**src/rtl/msg_word_packer.sv**
```systemverilog
// Byte-stream to 32-bit word packer with a small word FIFO and paced single-cycle word strobes.
// Optional error counter output enabled by defining PACKER_ERR_CNT_EN.
module msg_word_packer #(
    parameter int unsigned MST_DWIDTH = 32,
    parameter int unsigned SYS_DWIDTH = 8,
    parameter int unsigned FIFO_DEPTH = 4,
    parameter int unsigned GAP_CYCLES = 16
) (
    input  logic                  clk_mst,
    input  logic                  rst_n,
    input  logic [SYS_DWIDTH-1:0] byte_i,
    input  logic                  byte_valid_i,
    output logic                  byte_ready_o,
    input  logic                  sop_i,
    input  logic                  eop_i,
    output logic [MST_DWIDTH-1:0] data_o,
    output logic                  valid_o,
    output logic [1:0]            select_o,
    output logic                  busy_o,
`ifdef PACKER_ERR_CNT_EN
    output logic [7:0]            err_cnt_o,
`endif
    output logic                  err_o
);

    localparam int unsigned NumLanes = MST_DWIDTH / SYS_DWIDTH;
    localparam int unsigned LaneW    = $clog2(NumLanes);
    localparam int unsigned AddrW    = $clog2(FIFO_DEPTH);
    localparam int unsigned PtrW     = AddrW + 1;
    localparam int unsigned GapW     = $clog2(GAP_CYCLES + 1);
    localparam int unsigned EntryW   = MST_DWIDTH + 2;

    typedef enum logic [1:0] {InIdle, InCollect, InDiscard} in_state_e;
    typedef enum logic {OutIdle, OutGap} out_state_e;

    in_state_e             in_state_q, in_state_d;
    logic [1:0]            sel_q, sel_d;
    logic [MST_DWIDTH-1:0] word_q, word_d;
    logic [LaneW-1:0]      idx_q, idx_d;
    logic                  err_q, err_d;
    logic                  ready_q;

    out_state_e            out_state_q, out_state_d;
    logic [GapW-1:0]       gap_q, gap_d;
    logic [MST_DWIDTH-1:0] data_q, data_d;
    logic [1:0]            sel_out_q, sel_out_d;
    logic                  valid_q, valid_d;

    logic [EntryW-1:0]     mem_q [FIFO_DEPTH];
    logic [PtrW-1:0]       wr_ptr_q, wr_ptr_d, rd_ptr_q, rd_ptr_d;
    logic                  empty, full_d;

    logic                  accept, take_hdr, push, pop;
    logic [MST_DWIDTH-1:0] push_word;
    logic [EntryW-1:0]     head;

    assign accept = byte_valid_i && ready_q;

    // Input side: header decode and LSB-first lane packing.
    always_comb begin
        in_state_d = in_state_q;
        sel_d      = sel_q;
        word_d     = word_q;
        idx_d      = idx_q;
        err_d      = 1'b0;
        push       = 1'b0;
        take_hdr   = 1'b0;
        push_word  = word_q | (MST_DWIDTH'(byte_i) << (SYS_DWIDTH * 32'(idx_q)));
        unique case (in_state_q)
            InIdle: begin
                if (accept) begin
                    if (sop_i) take_hdr = 1'b1;
                    else       err_d    = 1'b1;
                end
            end
            InCollect: begin
                if (accept) begin
                    if (sop_i) begin
                        err_d    = 1'b1;
                        take_hdr = 1'b1;
                    end else begin
                        word_d = push_word;
                        idx_d  = idx_q + LaneW'(1);
                        if (idx_q == LaneW'(NumLanes - 1) || eop_i) begin
                            push   = 1'b1;
                            idx_d  = '0;
                            word_d = '0;
                        end
                        if (eop_i) in_state_d = InIdle;
                    end
                end
            end
            InDiscard: begin
                if (accept && eop_i) in_state_d = InIdle;
            end
            default: in_state_d = InIdle;
        endcase

        if (take_hdr) begin
            word_d = '0;
            idx_d  = '0;
            if (byte_i[1:0] == 2'd3) begin
                err_d      = 1'b1;
                in_state_d = eop_i ? InIdle : InDiscard;
            end else if (eop_i) begin
                in_state_d = InIdle;
            end else begin
                sel_d      = byte_i[1:0];
                in_state_d = InCollect;
            end
        end
    end

    // FIFO pointers carry one extra wrap bit so full and empty are distinguishable.
    assign empty    = (wr_ptr_q == rd_ptr_q);
    assign head     = mem_q[rd_ptr_q[AddrW-1:0]];
    assign wr_ptr_d = push ? wr_ptr_q + PtrW'(1) : wr_ptr_q;
    assign rd_ptr_d = pop  ? rd_ptr_q + PtrW'(1) : rd_ptr_q;
    assign full_d   = (wr_ptr_d[PtrW-1] != rd_ptr_d[PtrW-1]) &&
                      (wr_ptr_d[AddrW-1:0] == rd_ptr_d[AddrW-1:0]);

    always_ff @(posedge clk_mst) begin
        if (push) mem_q[wr_ptr_q[AddrW-1:0]] <= {sel_q, push_word};
    end

    // Output side: one pop per strobe, then hold off for GAP_CYCLES cycles.
    always_comb begin
        out_state_d = out_state_q;
        gap_d       = gap_q;
        data_d      = data_q;
        sel_out_d   = sel_out_q;
        valid_d     = 1'b0;
        pop         = 1'b0;
        unique case (out_state_q)
            OutIdle: begin
                if (!empty) begin
                    pop         = 1'b1;
                    valid_d     = 1'b1;
                    data_d      = head[MST_DWIDTH-1:0];
                    sel_out_d   = head[EntryW-1 -: 2];
                    gap_d       = GapW'(GAP_CYCLES);
                    out_state_d = OutGap;
                end
            end
            OutGap: begin
                if (gap_q <= GapW'(1)) begin
                    gap_d       = '0;
                    out_state_d = OutIdle;
                end else begin
                    gap_d = gap_q - GapW'(1);
                end
            end
            default: out_state_d = OutIdle;
        endcase
    end

    always_ff @(posedge clk_mst) begin
        if (!rst_n) begin
            in_state_q  <= InIdle;
            sel_q       <= '0;
            word_q      <= '0;
            idx_q       <= '0;
            err_q       <= 1'b0;
            ready_q     <= 1'b0;
            wr_ptr_q    <= '0;
            rd_ptr_q    <= '0;
            out_state_q <= OutIdle;
            gap_q       <= '0;
            data_q      <= '0;
            sel_out_q   <= '0;
            valid_q     <= 1'b0;
        end else begin
            in_state_q  <= in_state_d;
            sel_q       <= sel_d;
            word_q      <= word_d;
            idx_q       <= idx_d;
            err_q       <= err_d;
            ready_q     <= !full_d;
            wr_ptr_q    <= wr_ptr_d;
            rd_ptr_q    <= rd_ptr_d;
            out_state_q <= out_state_d;
            gap_q       <= gap_d;
            data_q      <= data_d;
            sel_out_q   <= sel_out_d;
            valid_q     <= valid_d;
        end
    end

`ifdef PACKER_ERR_CNT_EN
    logic [7:0] err_cnt_q;

    always_ff @(posedge clk_mst) begin
        if (!rst_n) begin
            err_cnt_q <= '0;
        end else if (err_d && err_cnt_q != 8'hFF) begin
            err_cnt_q <= err_cnt_q + 8'd1;
        end
    end

    assign err_cnt_o = err_cnt_q;
`endif

    assign byte_ready_o = ready_q;
    assign data_o       = data_q;
    assign valid_o      = valid_q;
    assign select_o     = sel_out_q;
    assign err_o        = err_q;
    assign busy_o       = !empty || (in_state_q == InCollect) || (out_state_q == OutGap);

endmodule

```
**config.mk**
```make
export PLATFORM = asap7
export DESIGN_NAME = msg_word_packer
export DESIGN_NICKNAME = d
export VERILOG_FILES = /design/src/rtl/msg_word_packer.sv
export SDC_FILE = /design/constraint.sdc
export NUM_CORES = 1
export LEC_CHECK = 0
export BUFFER_PORTS_ARGS = -buffer_cell BUFx2_ASAP7_75t_R
export CAP_MARGIN = 25
export CORE_MARGIN = 0.5
export CORE_UTILIZATION = 45
export CORNER = WC
export DETAILED_ROUTE_END_ITERATION = 10
export GPL_TIMING_DRIVEN = 0
export HOLD_SLACK_MARGIN = 2.0
export PLACE_DENSITY = 0.62
export SLEW_MARGIN = 30
export SYNTH_ARGS = -nofsm -noshare
export SYNTH_HDL_FRONTEND = slang
export SYNTH_SLANG_ARGS = --single-unit
```
**constraint.sdc**
```tcl
# times in ps, capacitances in fF
create_clock -name clk_mst -period 770 [get_ports clk_mst]
set_input_delay 38.5 -clock clk_mst [delete_from_list [all_inputs] [get_ports clk_mst]]
set_output_delay 38.5 -clock clk_mst [all_outputs]
set_load 2 [all_outputs]
```
==> key figures, run 1 <==
STA
  • Portion of the clock cycle consumed by the worst path in the final layout: between 60% and 70%
  • Setup violators final: 0
  • Clock Skew: roughly 14 ps
  • Sum of negative setup slack: 0 ps
  • Tightest slew margin relative to the limit: between 60% and 70%
  • Final Slew Violations: 0
  • Final hold violation count: 0
  • Crit path time final: 519 ps
  • Max frequency: between 1500 and 2000 MHz
  • Setup repair after global routing missed its margin: no
  • Measured slew at the worst slew-check pin: around 120 ps

Floorplanning
  • Vertical die dimension: approximately 19 microns
  • Starting Density: a little under half
  • Chip Width: 19.0 microns
  • Area inside the core boundary: between 300 and 400 sq um
  • Number of top-level design ports: between 50 and 60
  • Die Outline Area: ~360 sq um
  • Rows: 66

Clocking
  • Number of clock buffers inserted by TritonCTS: 28
  • Number of sinks on the clock net: ~220
  • Gates resized, CTS repair: 0
  • Clock root cell: BUFx4
  • Maximum root-to-sink buffer count: 3
  • Post-CTS Setup Repair Bufs: 0
  • Clock tree from TritonCTS: built
  • Clock latency on the worst-skew pair: between 100 and 150 ps
  • Clock input transition at the sequential cells of the worst setup and hold paths: approximately 23 ps
  • Number of buffers added to fix hold violations after cts: 23
  • H-tree levels: 1

Placed design
  • Final GP Congestion: about 0.55
  • Detailed placement HPWL: about 2200 microns
  • Buffers on Ports: just under 50
  • Cell area reported after detailed placement: around 150 sq um

Power and ir drop
  • Part of the total power dissipated in combinational logic: ~27%
  • Max IR drop VDD: roughly 1.3 mV
  • Clock network power share: 29.1%
  • Switching share of power: about 26%
  • Pwr/cell area: between 4000 and 5000 nW/um^2
  • Portion of total power attributed to sequential cells: 43.9%
  • Reported leakage power: ~2300 nW
  • Switch Pwr: between 0.15 and 0.2 mW
  • Internal power of the cells: 0.545 mW

Detailed routing
  • 1st-pass router iterations: 4
  • Count of antenna-violating nets left after detailed routing: 0
  • Total via count in the routed design: between 10000 and 15000
  • Via/cell ratio: 7.29
  • Number of DRC markers after the initial detailed-route iteration: 199
  • Total wire length: between 3000 and 4000 microns
  • Routed length per placed instance: between 2 and 2.5 microns
  • Number of DRC violations after detailed routing: 0

Synthesis
  • Post-Synthesis Cells: 1159
  • Sequential element share of the synthesized area: about 44%
  • Netlist cell types: 26
  • Area share of the largest cell type after synthesis: 44.4%
  • FF+latch count, synth: 223
  • Yosys Warn Count: 1
  • Synthesized Nets: ~1200
  • Leading area contributor after synthesis: DFFHQNx1
  • Area contributors post-synth: DFFHQNx1, NAND2x1, OA21x2
  • Netlist area before placement: about 150 sq um
  • Post-synthesis average cell area: roughly 0.13 sq um

Global route
  • Largest net degree at the start of global routing: 14
  • Wire length of the first global-routing pass: 4880 microns
  • GR Overflow Total: 0
  • Via count of the first global-routing pass: 8866
  • All-Layer GR Usage: between 10% and 20%

Cells and area
  • Fraction of layout cells with a size suffix above 1: a little over 40%
  • Total inserted antenna cells: 0
  • Number of filler cells placed in the layout: ~1700
  • Area added between synthesis and finish: 10.8%
  • Non-Filler Cell Area, Final: approximately 160 sq um
  • Final net count: about 1300
  • Commonest cells after routing, fill and taps aside: DFFHQNx1, BUFx2, NAND2x1, INVx1, OA21x2
  • Most frequent standard cell in the layout excluding fill and tap cells: DFFHQNx1

Worst setup path
  • Reg-to-reg critical path endpoint: mem_q[0][19]
  • Top fanout value on the critical path: 10
  • Class of the most critical setup path: flip-flop to flip-flop
  • Data arrival time of the worst path: 641 ps
  • Type of destination of the critical path: flip-flop
  • Cells on worst reg2reg path: 8
  • Slack of the worst reg-to-reg path: 251 ps
  • RR Startpoint: in_state_q[0]
  • Worst endpoint required time: between 800 and 900 ps
  • Type of origin of the critical path: flip-flop

Run
  • Max Cap Violations: 0

Min path
  • Class of the worst hold path: input pin to flip-flop
  • Cell count of the worst hold path: 4
  • Endpoint of the worst hold-timing path: word_q[0]
  • Origin of the worst min-delay path: eop_i

Outcome
  • Run status: completed
==> state kept, by name, indices dropped and copies added, names as in the netlist, 3 cells and up <==
register and count:
data_o 32, rd_ptr_q 3, wr_ptr_q 3, mem_q 136, gap_q 5, word_q 32
==> power groups by stage <==
stage | clock, mW | sequential (mW) | combinational, mW
3_5_place_dp | 0 | 0.334 | 0.198
4_1_cts | 0.216 | 0.325 | 0.200
5_1_grt | 0.226 | 0.326 | 0.209
3_3_place_gp | 0 | 0.334 | 0.198
2_1_floorplan | 0 | 0.333 | 0.157
6_report | 0.215 | 0.325 | 0.199
==> critical path, stage by stage, from the launching register on <==
cell and delay [ps]:
DFFHQNx1 88, INVx1 42, AND5x2 83, OAI21x1 66, OR3x1 61, BUFx3 37
BUFx3 50, NAND2x1 26, OA21x2 34
==> logic make-up after synthesis <==
group,count (synthesis),share of synthesized area [%]
compound gates,364,25.7
xor+xnor,11,1.20
buf+inv,276,11.2
flops,223,44.4
simple gates,285,17.5
==> how the worst max path moves through the flow <==
stage,slack [ps],endpoint,cells after the start,from
6_report,251,mem_q[0][19],8,in_state_q[0]
5_1_grt,237,mem_q[0][19],8,in_state_q[0]
4_1_cts,256,mem_q[1][29],8,in_state_q[0]
3_5_place_dp,262,mem_q[1][10],8,in_state_q[0]
3_3_place_gp,261,mem_q[1][11],8,in_state_q[0]
2_1_floorplan,321,mem_q[0][24],8,byte_ready_o
==> cell type report <==
type                            instances  area [sq um]  share of cell area (%)
Tap cell                              132          3.85                    2.37
Sequential cell                       223          65.0                    40.0
Buffer                                121          9.65                    5.94
Clock buffer                           49          6.62                    4.08
Timing Repair Buffer                   73          5.32                    3.28
Inverter                              155          6.81                    4.19
Multi-Input combinational cell        660          65.1                    40.1
==> metrics by stage <==
step,power (mW),worst slack [ps],hold WS [ps],cells,utilization (%)
finish,0.739,251,11.6,1413,50.7
global route,0.761,237,2.49,1413,50.7
CTS,0.741,256,3.02,1412,50.7
detailed placement,0.532,262,97.2,1340,48.1
global placement,0.532,261,97.3,1340,48.1
floorplan,0.490,321,74.6,1159,-
==> synth_stat cells <==
cell / number
DFFHQNx1: 223
AO31x2: 1
OR2x2: 1
NOR2x1: 7
AOI21x1: 4
INVx1: 154
OA211x2: 106
NAND2x2: 1
AO21x1: 103
AND2x2: 16
INVx3: 1
BUFx3: 12
XOR2x2: 1
AND4x1: 36
AOI211x1: 1
AO32x1: 1
OAI21x1: 3
BUFx6f: 9
OR3x1: 42
AND3x1: 6
NAND2x1: 175
OA21x2: 144
OA31x2: 1
AND5x2: 1
XNOR2x2: 10
BUFx2: 100
==> routing by layer <==
| layer | track usage, % | wire [microns] |
|---|---|---|
| M2 | 28.0 | 1450 |
| M4 | 1.59 | 243 |
| M6 | 0 | 0 |
| M7 | 0 | 0 |
| M3 | 20.8 | 1510 |
| M5 | 1.58 | 52 |
(Power assumes the default switching activity.)
==> inputs of run 2 (changes only) <==
Clock period 770 ps to 508 ps, I/O delays scaled along.
==> run 2 against run 1 <==
- sequential cell count unchanged
- via count about the same
- global-route usage about the same
- critical path type unchanged
- critical endpoint is now mem_q[1][13]
- highest routed layer unchanged
==> key figures, run 2 (synthesis results as in run 1) <==
Detailed routing
  • Routed length per placed instance: about 2.3 microns
  • M3 routed WL: about 1500 microns
  • Total via count in the routed design: 10300
  • Length of routed M4 wiring: approximately 250 microns
  • 1st-pass router iterations: 4
  • Via/cell ratio: 7.22
  • Total wire length: roughly 3300 microns
  • Number of DRC violations after detailed routing: 0
  • Number of DRC markers after the initial detailed-route iteration: 202
  • M2 routed wirelength after detailed routing: approximately 1400 microns
  • Count of antenna-violating nets left after detailed routing: 0

STA
  • Tightest slew margin relative to the limit: a little under 70%
  • Setup repair after global routing missed its margin: no
  • Clock Skew: roughly 13 ps
  • Setup violators final: 0
  • Final hold violation count: 0
  • Measured slew at the worst slew-check pin: roughly 100 ps
  • Post-layout worst setup margin: about 19 ps
  • Portion of the clock cycle consumed by the worst path in the final layout: 96.2%
  • Max frequency: 2050 MHz
  • Crit path time final: ~500 ps
  • Sum of negative setup slack: 0 ps
  • Final Slew Violations: 0

Clocking
  • Number of clock buffers inserted by TritonCTS: 28
  • Clock input transition at the sequential cells of the worst setup and hold paths: 23 ps
  • Maximum root-to-sink buffer count: 3
  • H-tree levels: 1
  • Clock latency on the worst-skew pair: 147 ps
  • Number of sinks on the clock net: 223
  • Clock root cell: BUFx4
  • Clock tree from TritonCTS: built

Power and ir drop
  • Total power draw: 1.12 mW
  • Reported leakage power: 2360 nW
  • Pwr/cell area: 6850 nW/um^2
  • Max IR drop VDD: between 1.5 and 2 mV

Worst setup path
  • Type of origin of the critical path: flip-flop
  • Buffers & Inverters on Critical Path: 3
  • Cell family contributing the most delay on the critical path: simple AND/OR/NAND/NOR gates
  • RR Startpoint: in_state_q[0]
  • Type of destination of the critical path: flip-flop
  • Data arrival time of the worst path: 609 ps
  • Top fanout value on the critical path: 10
  • Slack of the worst reg-to-reg path: 19 ps
  • Largest stage delay, worst path: ~88 ps
  • Worst path most repeated cell: BUFx3
  • Cells on worst reg2reg path: 8
  • Cell-by-cell trace of the critical path: INVx1, AND5x2, OAI21x1, OR3x1, BUFx3, BUFx3, NAND2x1, OA21x2
  • Cell with the biggest individual delay on the critical path: DFFHQNx1
  • Reg-to-reg critical path endpoint: mem_q[1][13]
  • Worst endpoint required time: ~630 ps
  • Class of the most critical setup path: flip-flop to flip-flop

Cells and area
  • Fin cells: around 1400
  • Most frequent standard cell in the layout excluding fill and tap cells: DFFHQNx1
  • Max FFs per register: between 100 and 150
  • Total inserted antenna cells: 0
  • Area added between synthesis and finish: 11.5%
  • Number of filler cells placed in the layout: roughly 1700
  • Final net count: around 1300
  • Final core utilization: 51.0%
  • Fraction of layout cells with a size suffix above 1: a little over two fifths
  • Commonest cells after routing, fill and taps aside: DFFHQNx1, BUFx2, NAND2x1, INVx1, OA21x2

Global route
  • Via count of the first global-routing pass: approximately 8900
  • GR Overflow Total: 0
  • Wire length of the first global-routing pass: 4890 microns
  • Largest net degree at the start of global routing: 14
  • All-Layer GR Usage: around 11%

Min path
  • Endpoint of the worst hold-timing path: word_q[0]
  • Cell count of the worst hold path: 5
  • Class of the worst hold path: input pin to flip-flop
  • Origin of the worst min-delay path: eop_i

Floorplanning
  • Number of top-level design ports: 51
  • Starting Density: roughly 46%
  • Die Outline Area: around 360 sq um
  • Area inside the core boundary: about 320 sq um
  • Rows: 66
  • Chip Width: 19.0 microns
  • Vertical die dimension: about 19 microns

Outcome
  • Run status: completed

Placed design
  • Setup WS pre-CTS: 0.421 ps
  • Detailed placement HPWL: roughly 2200 microns
  • Placed instance count: between 1000 and 1500
  • Final GP Congestion: 0.552
  • Buffers on Ports: 49

Run
  • Max Cap Violations: 0
## run 2: layer usage
metal  track usage (%)  part of all wire, %
M2                28.0                   44
M3                20.9                   46
M4                1.59                  7.7
M5                1.61                  1.6
M6                   0                    0
M7                   0                    0
## run 2: cell type report
class / count / area [sq um] / share of cell area [%]
tap: 132 / 3.85 / 2.35
multi-input combinational: 660 / 65.2 / 39.9
inverter: 155 / 6.82 / 4.17
clock buffer: 49 / 6.62 / 4.05
buffer: 121 / 9.65 / 5.90
timing repair buffer: 87 / 6.36 / 3.89
sequential: 223 / 65.0 / 39.8
## run 2: stage by stage
stage / instance area [sq um] / hold slack, ps
2_1_floorplan: 147 / 61.5
3_3_place_gp: 154 / 97.3
3_5_place_dp: 154 / 97.2
4_1_cts: 163 / 2.55
5_1_grt: 164 / 9.19
6_report: 164 / 16.0
## run 2: how the worst max path moves through the flow
| stage | startpoint | to | slack [ps] | cells past startpoint |
|---|---|---|---|---|
| 6_report | in_state_q[0] | mem_q[1][13] | 19 | 8 |
| 5_1_grt | rd_ptr_q[1] | busy_o | 2 | 5 |
| 4_1_cts | rd_ptr_q[1] | data_o[13] | 2 | 7 |
| 3_5_place_dp | in_state_q[0] | mem_q[1][10] | 0.4 | 8 |
| 3_3_place_gp | in_state_q[0] | mem_q[1][11] | -0.5 | 8 |
| 2_1_floorplan | byte_ready_o | mem_q[0][24] | 59 | 8 |
## run 2: tightest hold or removal path, delay by kind of cell
kind                   cells  cell delay [ps]
buffers and inverters      3              100
AOI/OAI and AO/OA          1               26
and+or+nand+nor            1               29
## run 2: where the power goes
part           internal (mW)  total [mW]  switching, mW
registers              0.477       0.492         0.0142
logic                  0.167       0.303          0.134
clock network          0.182       0.325          0.143
total                  0.827        1.12          0.292
## run 2: what timing repair did
action                                 4_1_cts  5_1_grt
endpoints found under the hold margin      136       17
setup endpoints to repair                   53       31
hold buffers                                29        6
gates cloned                                 0        0
pin swaps                                    0        2
resized for setup                            0        2
setup buffers                                1        2
